--- config.mk ---
export PLATFORM = ihp-sg13g2
export DESIGN_NAME = seq_det_prog
export DESIGN_NICKNAME = d
export VERILOG_FILES = /design/src/rtl/seq_det_prog.sv
export SDC_FILE = /design/constraint.sdc
export NUM_CORES = 1
export LEC_CHECK = 0
export ABC_AREA = 0
export BUFFER_PORTS_ARGS = -buffer_cell sg13g2_buf_2
export CAP_MARGIN = 30
export CORE_MARGIN = 20
export CORE_UTILIZATION = 50
export DETAILED_ROUTE_END_ITERATION = 12
export GPL_ROUTABILITY_DRIVEN = 1
export GPL_TIMING_DRIVEN = 0
export HOLD_SLACK_MARGIN = 0.15
export PLACE_DENSITY = 0.83
export RECOVER_POWER = 100
export SYNTH_ARGS = -nofsm -noshare
export SYNTH_HDL_FRONTEND = slang
export SYNTH_SLANG_ARGS = --single-unit
--- constraint.sdc ---
create_clock -name clk -period 1.2 [get_ports clk]
set_input_delay 0.12 -clock clk [delete_from_list [all_inputs] [get_ports clk]]
set_output_delay 0.12 -clock clk [all_outputs]
set_load 0.02 [all_outputs]
--- src/rtl/seq_det_prog.sv ---
// seq_det_prog: programmable serial bit-pattern detector.
// A runtime-loaded pattern (1..MAX_LEN bits) is compared against a sliding
// window of the most recent accepted bits; a hit produces a registered
// one-cycle match pulse. Overlapping or non-overlapping detection is
// selected at load time.
// Optional feature: define SEQ_DET_CNT_EN to build the saturating match
// counter; without it match_cnt is tied to zero and no counter flops exist.
module seq_det_prog #(
    parameter int MAX_LEN = 8,
    parameter int LEN_W   = $clog2(MAX_LEN + 1),
    parameter int CNT_W   = 8
) (
    input  logic               clk,
    input  logic               rstn,
    input  logic               in_valid,
    input  logic               in_bit,
    input  logic               cfg_load,
    input  logic [MAX_LEN-1:0] cfg_pattern,
    input  logic [LEN_W-1:0]   cfg_len,
    input  logic               cfg_overlap,
    output logic               match,
    output logic [CNT_W-1:0]   match_cnt
);

    // Active configuration, captured only on cfg_load
    logic [MAX_LEN-1:0] pattern_q, pattern_d;
    logic [LEN_W-1:0]   len_q, len_d;
    logic               overlap_q, overlap_d;

    // Detection state: shift history of accepted bits and how many of them
    // are still eligible to form a match
    logic [MAX_LEN-1:0] hist_q, hist_d;
    logic [LEN_W-1:0]   fill_q, fill_d;
    logic               match_q, match_d;

    // Values the state would take if the current bit is accepted
    logic [MAX_LEN-1:0] hist_next;
    logic [LEN_W-1:0]   fill_next;
    logic [MAX_LEN-1:0] len_mask;
    logic               len_ok;
    logic               hit;

    assign hist_next = {hist_q[MAX_LEN-2:0], in_bit};

    // fill saturates at MAX_LEN so a long run of bits never wraps it
    assign fill_next = (fill_q >= LEN_W'(MAX_LEN)) ? LEN_W'(MAX_LEN)
                                                   : fill_q + LEN_W'(1);

    // Only the low len bits of the window take part in the compare
    always_comb begin
        len_mask = '0;
        for (int i = 0; i < MAX_LEN; i++) begin
            len_mask[i] = (LEN_W'(i) < len_q);
        end
    end

    // len=0 and len>MAX_LEN are treated as "detector disabled"
    assign len_ok = (len_q != '0) && (len_q <= LEN_W'(MAX_LEN));

    assign hit = len_ok && (fill_next >= len_q)
                 && (((hist_next ^ pattern_q) & len_mask) == '0);

    // Next-state: cfg_load wins over a same-cycle valid bit, idle cycles hold
    always_comb begin
        pattern_d = pattern_q;
        len_d     = len_q;
        overlap_d = overlap_q;
        hist_d    = hist_q;
        fill_d    = fill_q;
        match_d   = 1'b0;
        if (cfg_load) begin
            pattern_d = cfg_pattern;
            len_d     = cfg_len;
            overlap_d = cfg_overlap;
            hist_d    = '0;
            fill_d    = '0;
        end else if (in_valid) begin
            hist_d  = hist_next;
            fill_d  = (hit && !overlap_q) ? '0 : fill_next;
            match_d = hit;
        end
    end

    // State registers with asynchronous active-low reset
    always_ff @(posedge clk or negedge rstn) begin
        if (!rstn) begin
            pattern_q <= '0;
            len_q     <= '0;
            overlap_q <= 1'b0;
            hist_q    <= '0;
            fill_q    <= '0;
            match_q   <= 1'b0;
        end else begin
            pattern_q <= pattern_d;
            len_q     <= len_d;
            overlap_q <= overlap_d;
            hist_q    <= hist_d;
            fill_q    <= fill_d;
            match_q   <= match_d;
        end
    end

    assign match = match_q;

`ifdef SEQ_DET_CNT_EN
    logic [CNT_W-1:0] cnt_q, cnt_d;

    // Counter steps with each hit and sticks at all-ones instead of wrapping
    always_comb begin
        cnt_d = cnt_q;
        if (cfg_load) begin
            cnt_d = '0;
        end else if (in_valid && hit && (cnt_q != '1)) begin
            cnt_d = cnt_q + CNT_W'(1);
        end
    end

    // Counter register shares the detector's reset
    always_ff @(posedge clk or negedge rstn) begin
        if (!rstn) begin
            cnt_q <= '0;
        end else begin
            cnt_q <= cnt_d;
        end
    end

    assign match_cnt = cnt_q;
`else
    assign match_cnt = '0;
`endif

endmodule

# After elaboration in Yosys (flattened, before gate mapping)
# Index checks and enable logic that the tools add are counted.
# W data, S select, Z words.
dict set report totals {
  register_bits 25
  in_bits 18
}
dict set report classes {
  add_sub_neg 1
  n_lt_le_gt_ge 11
  n_mux 8
  bitwise_logic 2
  n_reduce_logical 8
}
# cell count
set ops {}
lappend ops {{$lt A3 B4 Y1 const A} 4}
lappend ops {{$mux W4} 4}
lappend ops {{$mux W7} 2}
lappend ops {{$and A8 B8 Y8} 1}
lappend ops {{$logic_not A8 Y1} 1}
lappend ops {{$lt A1 B4 Y1 const A} 2}
lappend ops {{$lt A2 B4 Y1 const A} 2}
lappend ops {{$xor A8 B8 Y8} 1}
lappend ops {{$add A4 B1 Y4 const B} 1}
lappend ops {{$ge A4 B4 Y1} 1}
lappend ops {{$ge A4 B4 Y1 const B} 1}
lappend ops {{$le A4 B4 Y1 const B} 1}
lappend ops {{$logic_and A1 B1 Y1} 4}
lappend ops {{$reduce_bool A4 Y1} 1}
lappend ops {{$mux W1} 2}
lappend ops {{$reduce_bool A2 Y1} 1}
lappend ops {{$logic_not A1 Y1} 1}

# Longest topological paths before layout
# Gate-level depths: netlist of the first run.
dict set report logic_depth {
  depth_word 9
  ltp_mapped 8
  ltp_nobuf 7
}

# Least setup slack after synthesis of the first run
# OpenSTA, ideal clock, no wires.
dict set report synth_path {
  path_kind {register to register}
  startpoint {register fill_q[1]}
  endpoint {register fill_q[0]}
  setup_time_ns 0.130
  t_arrival_ns 1.044
  path_slack_ns 0.026
  path_stages_with_launch 8
  n_path_buf 0
  synth_period_minus_slack_ns 1.174
  cell_sequence {dfrbpq_1 and2_2 xnor2_1 o21ai_1 a221oi_1 or4_2 nand3_1 o21ai_1}
}
dict set report synth_via {
  elab_chain_cells 9
  elab_cells_between_ends 10
  cone_classes {add/sub (1); order compare (2); mux (4); reduce/logical (3)}
}
# item line_no
set synth_lines {}
lappend synth_lines {{start: declaration} 33} ;# logic [LEN_W-1:0] fill_q, fill_d;
lappend synth_lines {{start signal: assignment} 98} ;# fill_q <= fill_d;
lappend synth_lines {{$add A4 B1 Y4 / $ge A4 B4 Y1 (equally long branches)} {47, 46}}
lappend synth_lines {{$mux W4 *} 46} ;# assign fill_next = (fill_q >= LEN_W'(MAX_LEN)) ? LEN_W'(MAX_LEN)
lappend synth_lines {{$ge A4 B4 Y1} 60} ;# assign hit = len_ok && (fill_next >= len_q)
lappend synth_lines {{$logic_and A1 B1 Y1} 60}
lappend synth_lines {{$logic_and A1 B1 Y1} 61} ;# && (((hist_next ^ pattern_q) & len_mask) == '0);
lappend synth_lines {{$logic_and A1 B1 Y1} 79} ;# fill_d = (hit && !overlap_q) ? '0 : fill_next;
lappend synth_lines {{$mux W4 *} 79}
lappend synth_lines {{$mux W4 *} 77} ;# end else if (in_valid) begin
lappend synth_lines {{$mux W4 *} 71} ;# if (cfg_load) begin
# Every way passes the cells marked *; elsewhere a longest branch is shown, timed or not. The select of a mux whose other input is x is not followed.
# A chain may end at the register's enable or synchronous reset.

# Worst setup path in the final report of the first run
dict set report layout_path {
  startpoint {register fill_q[0]}
  endpoint {register fill_q[2]}
}
# Same word-level chain as after synthesis.

==> qor.txt, run 1 <==
H-tree Lvls: 2
path depth of the worst reg2reg path: 7
first-pass GRT wire length: 7.675 mm
Crit Reg-Reg Startpoint: fill_q[0]$_DFFE_PN0P_
std cell rows: 17
# nets final: 230
fill count: 197
Tot Pwr: 1843 µW
Max Transition Viols Final: 0
CTS tree: done
GRT Residual Overflow: 0
post-synthesis sequential area ratio: 50.08%
Metal4 wire length: 241 µm
RSZ-0062 raised after global routing: true
biggest cell delay along the critical path: 0.22 ns
total die area: 12090 µm²
CTS Buf Count: 5
Ys Warns: 1
Worst R2R Setup Slack: -0.17 ns
CP Data Arrival Time: 1.43 ns
Final Hold Fails: 0
share of layout cells above drive strength 1: 17.37%
I/O pins: 27
Fin Hold WS: 0.2575 ns
Fmax achieved: 0.7324 GHz
Final GP Congestion: 0.5082
cell internal pwr: 1501 µW
Mapped Area: 2446 µm²
Setup crit end kind: flop
Final WS setup: -0.1653 ns
Avg Cell Area, Syn: 17.60 µm²
WL Metal2: 2.765 mm
sequential share of power: 65.8%
RR Endpoint: fill_q[2]$_DFFE_PN0P_
average wire per standard cell: 23.08 µm
FF+latch area: 1234 µm²
Die Y: 109.9 µm
Setup Viol. Count Final: 4
grt Metal3 use: 8.390%
Combinational Power Share: 15.4%
number of routed nets with antenna violations: 0
Detailed Routing Iterations Pass 1: 4
vias per inst: 5.606
Hold Crit Class: in2async
Starting DRT DRC Count: 119
post-DP HPWL: 3.362 mm
Worst-path clk slew: 0.05 ns
clock period minus worst slack: 1.365 ns
WP data required: 1.26 ns
largest fanout on the critical path: 6
slew at the pin with the worst max-slew slack: 0.2398 ns
Worst Setup SP: fill_q[0]$_DFFE_PN0P_
leakage: 0.1008 µW
GRT Metal4 Usage: 0%
total track usage: 5.778%
Tap Count: 0
number of global-route vias before repair: 1210
max-fanout violation count: 0
layout overhead on the synthesized area: 32.49%
element type at the critical path start: flop
Net Sw Power: 342.6 µW
multi-input logic area: 1101 µm²
Period Utilization, post-route: 113.8%
Chip Width: 109.9 µm
top_reg_cell synth: dfrbpq_1
Largest delay share family, worst path: simple AND/OR/NAND/NOR gates
Max Cap Viol: 0
clock sink count: 25
CTS Buffer Depth: 2
peak supply drop: 8025 µV
initial core utilization: 54.69%
Sw Ratio: 18.58%
power per cell area: 568.9 nW/µm²
DR vias: 1194
clock power share: 18.8%
Synth Register Bits: 25
Clk Latency, worst-skew pair: 0.20 ns
violated checks: negative setup slack
cells along the critical path: and2_2, xnor2_1, o21ai_1, a221oi_1, or4_2, nand3_1, o21ai_1
status: finished with violations
Rel. slew slack: 90.43%
largest net degree at the start of global routing: 9
initial antenna violation count: 0
CP max stage cell: dfrbpq_2
Metal2 Use GR: 15.68%
Core ar.: 4473 µm²
Top cell by count, worst path: o21ai_1
Stages on worst setup path: 7
Critical path buffers and inverters: 0
Post-Syn Instances: 139
WL final: 4.916 mm
clk_skew: 0.007977 ns
DRC: 0
Netlist cell types: 26
Port Buffer Count: 16
root buf cell: buf_4
busiest grt layer: Metal2
Antenna diodes: 0
CP endpoint: fill_q[2]$_DFFE_PN0P_
kind of critical path: reg2reg
WL Metal3: 1.908 mm
[layout by cell type (no fill, tap or decap)]
cell type and instances:
buf_1 37, dfrbpq_1 20, dlygate4sd3_1 17, buf_2 16
a21oi_1 14, nand2b_1 13, mux2_1 13, nand2_1 11
o21ai_1 10, tielo 8, buf_4 6, xor2_1 5
dfrbpq_2 5, xnor2_1 4, nor2_1 4, inv_1 4
nor2b_1 3, a21oi_2 3, or2_1 2, a21o_1 2
or3_1 2, nand3_1 2, buf_8 2, a22oi_1 2
and2_2 1, or2_2 1, a221oi_1 1, nor3_1 1
nor4_2 1, or4_2 1, nor4_1 1, nor3_2 1
[per-layer routing]
layer   up-vias  part of all wire (%)
Metal1      630                     -
Metal2      516                    56
Metal4        2                   4.9
Metal3       46                    39
Metal5        -                 0.020
[sequential cells by signal (all words and copies together), names as in the netlist]
signal and flops:
len_q 4, pattern_q 8, overlap_q 1, hist_q 7
match 1, fill_q 4
[power groups by stage]
stage / registers (µW) / logic (µW) / clock network (µW)
2_1_floorplan: 1220 / 149 / 0
3_3_place_gp: 1230 / 190 / 0
3_5_place_dp: 1230 / 204 / 0
4_1_cts: 1210 / 269 / 353
5_1_grt: 1220 / 307 / 383
6_report: 1210 / 284 / 347
[what timing repair did]
action,4_1_cts,5_1_grt
hold buffers,17,0
resized for setup,10,5
endpoints found under the setup margin,4,5
pin swaps,11,11
gates cloned,0,0
setup buffers,15,6
endpoints found under the hold margin,17,0
[Yosys cell counts, types with 3 or more instances]
cell	instances	area, µm²
nor2_1	4	29.03
buf_1	11	79.83
nor2b_1	3	27.22
nand2b_1	13	117.9
dfrbpq_1	25	1225
mux2_1	13	235.9
xor2_1	5	72.58
xnor2_1	4	58.06
o21ai_1	10	90.72
nand2_1	11	79.83
a21oi_1	17	154.2
[through the flow]
step | setup slack [ns] | setup TNS [ns] | util [%] | instances | instance area (µm²)
finish | -0.1653 | -0.5909 | 72.45 | 213 | 3241
global placement | -0.07207 | -0.2463 | 59.07 | 162 | 2642
global route | -0.2783 | -0.9953 | 72.45 | 213 | 3241
floorplan | 0.02634 | 0 | - | 146 | 2497
CTS | -0.08084 | -0.2847 | 71.52 | 210 | 3199
detailed placement | -0.1544 | -0.5264 | 60.53 | 171 | 2707
[cell families after synthesis]
kind of cell           synth area share, %
flip-flops                           50.08
other                               0.2967
multiplexers                         9.644
buffers and inverters                6.009
XOR/XNOR                             5.341
AO/OA/AOI/OAI                        12.53
AND/OR/NAND/NOR                      16.10
[worst min path at each step]
stage                          start                  endpoint  depth (start not counted)
6_report                        rstn     overlap_q$_DFFE_PN0P_                          2
5_1_grt                         rstn     overlap_q$_DFFE_PN0P_                          2
4_1_cts                         rstn     overlap_q$_DFFE_PN0P_                          2
3_5_place_dp          cfg_pattern[1]  pattern_q[1]$_DFFE_PN0P_                          2
3_3_place_gp   hist_q[5]$_DFFE_PN0P_     hist_q[6]$_DFFE_PN0P_                          2
2_1_floorplan                   rstn     fill_q[0]$_DFFE_PN0P_                          0
[worst register-to-register path: stages, from the launching register on]
cell and delay (ns):
dfrbpq_2 0.22, and2_2 0.14, xnor2_1 0.11, o21ai_1 0.08, a221oi_1 0.21, or4_2 0.19, nand3_1 0.15, o21ai_1 0.12
[cell type report]
type,instances,area share [%]
Timing Repair Buffer,60,19.82
Multi-Input combinational cell,98,33.99
Buffer,13,3.415
Inverter,1,0.1680
Clock inverter,3,0.5039
Sequential cell,25,38.07
Tie cell,8,1.792
Clock buffer,5,2.240
Power figures use the tool's default switching activity.
==> inputs of run 2 (changes only) <==
Settings changed: SETUP_SLACK_MARGIN from default to 0.05.
==> run 2 against run 1 <==
- global-route usage grew 0.32 points
- clock skew shrank 0.0055 ns
- critical path depth grew 2
- sequential power is essentially flat
- routed wire length grew 1.8%
- non-clock buffer count shrank 1
- via count grew 2.3%
- the flow still finishes with violations (negative setup slack)
- power is essentially flat
- highest routed layer is now Metal4
- utilization shrank 0.93 points
- hold slack lost 0.0038 ns
- setup slack gained 0.039 ns
- final area shrank 1.3%
==> qor.txt, run 2 (synthesis results as in run 1) <==
CP Data Arrival Time: 1.41 ns
status: finished with violations
total die area: 12090 µm²
clock period minus worst slack: 1.327 ns
CP endpoint: fill_q[3]$_DFFE_PN0P_
pre-CTS setup slack: -0.2016 ns
commonest non-fill, non-tap cell in the layout: buf_1
clk_skew: 0.002484 ns
vias per inst: 5.759
Worst Setup SP: len_q[1]$_DFFE_PN0P_
Rel. slew slack: 90.73%
cells along the critical path: or2_1, buf_1, or3_1, o21ai_1, nand3_1, or4_2, buf_1, a21oi_2, nor3_1
WP data required: 1.28 ns
average wire per standard cell: 23.61 µm
Stages on worst setup path: 9
Crit Reg-Reg Startpoint: len_q[1]$_DFFE_PN0P_
biggest cell delay along the critical path: 0.30 ns
peak supply drop: 5014 µV
GRT Residual Overflow: 0
Fmax achieved: 0.7538 GHz
H-tree Lvls: 2
Starting DRT DRC Count: 76
Final Hold Fails: 0
Final Non-Filler Cells: 212
path depth of the worst reg2reg path: 9
largest reg by FF count: pattern_q
layout overhead on the synthesized area: 30.79%
Setup crit end kind: flop
DR vias: 1221
number of global-route vias before repair: 1261
Period Utilization, post-route: 110.6%
largest fanout on the critical path: 4
Detailed Routing Iterations Pass 1: 4
power per cell area: 576.5 nW/µm²
Tap Count: 0
violated checks: negative setup slack
Largest delay share family, worst path: simple AND/OR/NAND/NOR gates
Regs by FF count: pattern_q x8, hist_q x7
I/O pins: 27
CP max stage cell: or4_2
commonest cells after routing, fill and taps aside: buf_1 (37), dfrbpq_1 (19), buf_2 (17)
FF+latch area: 1236 µm²
Worst-path clk slew: 0.05 ns
std cell rows: 17
number of routed nets with antenna violations: 0
DRC: 0
Final WS setup: -0.1266 ns
slew at the pin with the worst max-slew slack: 0.2326 ns
element type at the critical path start: flop
post-DP HPWL: 3.415 mm
total track usage: 6.100%
Worst R2R Setup Slack: -0.13 ns
Placed Cells: 171
initial antenna violation count: 0
Antenna diodes: 0
kind of critical path: reg2reg
multi-input logic area: 1089 µm²
Clk Latency, worst-skew pair: 0.20 ns
fill count: 204
Top cell by count, worst path: buf_1
CTS tree: done
root buf cell: buf_4
Port Buffer Count: 16
Finished Cell Area: 3199 µm²
initial core utilization: 54.69%
area post-placement: 2714 µm²
RR Endpoint: fill_q[3]$_DFFE_PN0P_
Core ar.: 4473 µm²
first-pass GRT wire length: 8.078 mm
fin util: 71.52%
Max Transition Viols Final: 0
WL final: 5.005 mm
Setup Viol. Count Final: 4
largest net degree at the start of global routing: 9
RSZ-0062 raised after global routing: true
# nets final: 229
Chip Width: 109.9 µm
Die Y: 109.9 µm
Hold Crit Class: in2async
Max Cap Viol: 0
CTS Buffer Depth: 2
clock sink count: 25
Largest register FFs: 8
CTS Buf Count: 5
Critical path buffers and inverters: 2
Final GP Congestion: 0.5144
max-fanout violation count: 0
share of layout cells above drive strength 1: 17.45%
leakage: 0.1015 µW
[run 2: how the worst min path moves through the flow]
stage / startpoint / end / depth (start not counted)
after floorplan: rstn / fill_q[2]$_DFFE_PN0P_ / 0
after global placement: hist_q[1]$_DFFE_PN0P_ / hist_q[2]$_DFFE_PN0P_ / 2
final: rstn / len_q[3]$_DFFE_PN0P_ / 2
after CTS: rstn / len_q[3]$_DFFE_PN0P_ / 2
after global routing: rstn / match$_DFF_PN0_ / 2
after detailed placement: cfg_pattern[1] / pattern_q[1]$_DFFE_PN0P_ / 2
[run 2: layout make-up]
class,count,area share [%]
plain buffers,13,3.176
clock buffers,5,2.269
clock inverters,3,0.5105
inverters,1,0.1702
multi-input cells,98,34.03
flip-flops and latches,25,38.63
tie cells,8,1.815
repair buffers,59,19.40
[run 2: layer usage]
layer	up-vias	track usage, %	routed length, µm
Metal1	629	-	-
Metal2	532	16.63	2590
Metal3	60	8.508	2020
Metal4	0	0.3949	394
Metal5	-	0	0
[run 2: metrics by stage]
stage	power [µW]	TNS, ns	hold WS (ns)
after floorplan	1370	0	0.2170
after global placement	1420	-0.09015	0.3049
after detailed placement	1440	-0.7499	0.3098
after CTS	1836	-0.2033	0.2411
after global routing	1914	-0.8643	0.2475
final	1844	-0.4313	0.2537
[run 2: power by group]
group | total (µW) | switching, µW | internal, µW
sequential | 1210 | 33.0 | 1180
clock | 349 | 188 | 162
combinational | 280 | 126 | 154
[run 2: worst reg2reg max path, stage delays in order (launching register included)]
cell and delay [ns]:
dfrbpq_2 0.20, or2_1 0.13, buf_1 0.07, or3_1 0.13, o21ai_1 0.09, nand3_1 0.10
or4_2 0.30, buf_1 0.10, a21oi_2 0.06, nor3_1 0.04
[run 2: what timing repair did]
| item | CTS | global route |
|---|---|---|
| setup buffers | 18 | 4 |
| pin swaps | 10 | 10 |
| hold buffers | 16 | 0 |
| gates resized for setup | 6 | 4 |
| endpoints found under the hold margin | 17 | 0 |
| endpoints found under the setup margin | 4 | 5 |
==> inputs of run 3 (changes only) <==
Settings changed: CORE_MARGIN 20 to default.
==> run 3 against run 2 <==
- the run still ends with negative setup slack unresolved
- utilization decreased by 1.1 points
- final area increased by 4.3%
- clock skew increased by 0.0025 ns
- clock power about the same
- critical endpoint is now fill_q[1]$_DFFE_PN0P_
- largest power group unchanged
==> qor.txt, run 3 (synthesis results as in run 1) <==
status: finished with violations
violated checks: negative setup slack
pre-CTS setup slack: -0.1695 ns
WP data required: 1.29 ns
layout overhead on the synthesized area: 36.42%
largest fanout on the critical path: 4
largest net degree at the start of global routing: 9
Largest register FFs: 8
Antenna diodes: 0
DR vias: 1292
clock period minus worst slack: 1.340 ns
WL final: 5.340 mm
CTS tree: done
Die Y: 104.9 µm
path depth of the worst reg2reg path: 10
RSZ-0062 raised after global routing: true
Crit Reg-Reg Startpoint: len_q[3]$_DFFE_PN0P_
first-pass GRT wire length: 8.236 mm
total die area: 11010 µm²
Final Hold Fails: 0
Rel. slew slack: 90.01%
Hold Crit Class: in2async
root buf cell: buf_4
slew at the pin with the worst max-slew slack: 0.2506 ns
total track usage: 7.001%
Setup Viol. Count Final: 5
Starting DRT DRC Count: 161
Worst-path clk slew: 0.05 ns
Period Utilization, post-route: 111.7%
DRC: 0
GRT Residual Overflow: 0
Chip Width: 104.9 µm
Max Transition Viols Final: 0
initial antenna violation count: 0
clock sink count: 25
number of routed nets with antenna violations: 0
Detailed Routing Iterations Pass 1: 4
initial core utilization: 51.65%
I/O pins: 27
vias per inst: 5.820
CTS Buf Count: 5
leakage: 0.1133 µW
Fmax achieved: 0.7461 GHz
CP Data Arrival Time: 1.43 ns
CTS Buffer Depth: 2
RR Endpoint: fill_q[1]$_DFFE_PN0P_
largest reg by FF count: pattern_q
Tap Count: 0
commonest non-fill, non-tap cell in the layout: buf_1
post-DP HPWL: 3.350 mm
Final GP Congestion: 0.4892
kind of critical path: reg2reg
H-tree Lvls: 2
power per cell area: 565.4 nW/µm²
Port Buffer Count: 16
number of global-route vias before repair: 1277
Core ar.: 4736 µm²
Final WS setup: -0.1402 ns
# nets final: 239
std cell rows: 18
commonest cells after routing, fill and taps aside: buf_1 (45), dfrbpq_1 (20), dlygate4sd3_1 (17), buf_2 (17), a21oi_1 (14)
Clk Latency, worst-skew pair: 0.20 ns
clk_skew: 0.004983 ns
average wire per standard cell: 24.05 µm
element type at the critical path start: flop
Fin Hold WS: 0.2579 ns
Regs by FF count: pattern_q x8, hist_q x7
Setup crit end kind: flop
peak supply drop: 10450 µV
max-fanout violation count: 0
share of layout cells above drive strength 1: 17.57%
Max Cap Viol: 0
Worst R2R Setup Slack: -0.14 ns
-- run 3: cell types whose count changed in the layout (fill, tap and decap cells not counted), sizes merged --
cell,before,now
buf,61,70
dlygate4sd3,16,17
-- run 3: final cells by class --
cell class | instances | area (µm²)
clock inverter | 3 | 16.33
timing repair buffer | 68 | 716.7
multi-input combinational | 98 | 1100
tie | 8 | 58.06
clock buffer | 5 | 72.58
buffer | 14 | 134.3
sequential | 25 | 1234
inverter | 1 | 5.443
fill | 217 | 1399
-- run 3: through the flow --
stage          utilization, %  instance area (µm²)  std cells  power [µW]  TNS [ns]
2_1_floorplan               -                 2504        146        1370         0
3_3_place_gp            55.94                 2649        162        1422   -0.1847
3_5_place_dp            57.32                 2714        171        1439   -0.6425
4_1_cts                 68.93                 3264        215        1855   -0.2599
5_1_grt                 70.46                 3337        222        1954    -1.122
6_report                70.46                 3337        222        1887   -0.5993
-- run 3: what timing repair did --
action                     CTS  global route
setup buffers               19             7
gates resized for setup      5             7
hold buffers                17             0
setup endpoints to repair    4             5
pin swaps                    9            11
hold endpoints to repair    17             0
cloned                       0             0
-- run 3: worst max path at each step --
| stage | startpoint | end | slack [ns] | depth (start not counted) |
|---|---|---|---|---|
| finish | len_q[3]$_DFFE_PN0P_ | fill_q[1]$_DFFE_PN0P_ | -0.14 | 10 |
| global route | fill_q[1]$_DFFE_PN0P_ | fill_q[1]$_DFFE_PN0P_ | -0.25 | 8 |
| CTS | len_q[3]$_DFFE_PN0P_ | fill_q[1]$_DFFE_PN0P_ | -0.07 | 8 |
| floorplan | len_q[1]$_DFFE_PN0P_ | fill_q[0]$_DFFE_PN0P_ | 0.06 | 7 |
| detailed placement | len_q[3]$_DFFE_PN0P_ | fill_q[1]$_DFFE_PN0P_ | -0.17 | 9 |
| global placement | len_q[1]$_DFFE_PN0P_ | fill_q[0]$_DFFE_PN0P_ | -0.05 | 7 |
-- run 3: metal layers --
metal	GRT usage [%]	routed length (µm)	share of wire, %
Metal2	19.39	2992	56
Metal3	9.419	1940	36
Metal4	0.5809	408	7.6
Metal5	0	0	0
-- run 3: critical path, stage by stage, from the launching register on --
cell and delay (ns):
dfrbpq_1 0.19, buf_8 0.08, buf_16 0.07, buf_1 0.08, or2_1 0.12, a21oi_1 0.10
a21oi_2 0.10, or4_2 0.26, buf_1 0.08, a22oi_1 0.08, o21ai_1 0.06
-- run 3: power by group --
| group | switching, µW | internal (µW) |
|---|---|---|
| clock | 190 | 162 |
| sequential | 33.6 | 1180 |
| combinational | 140 | 179 |
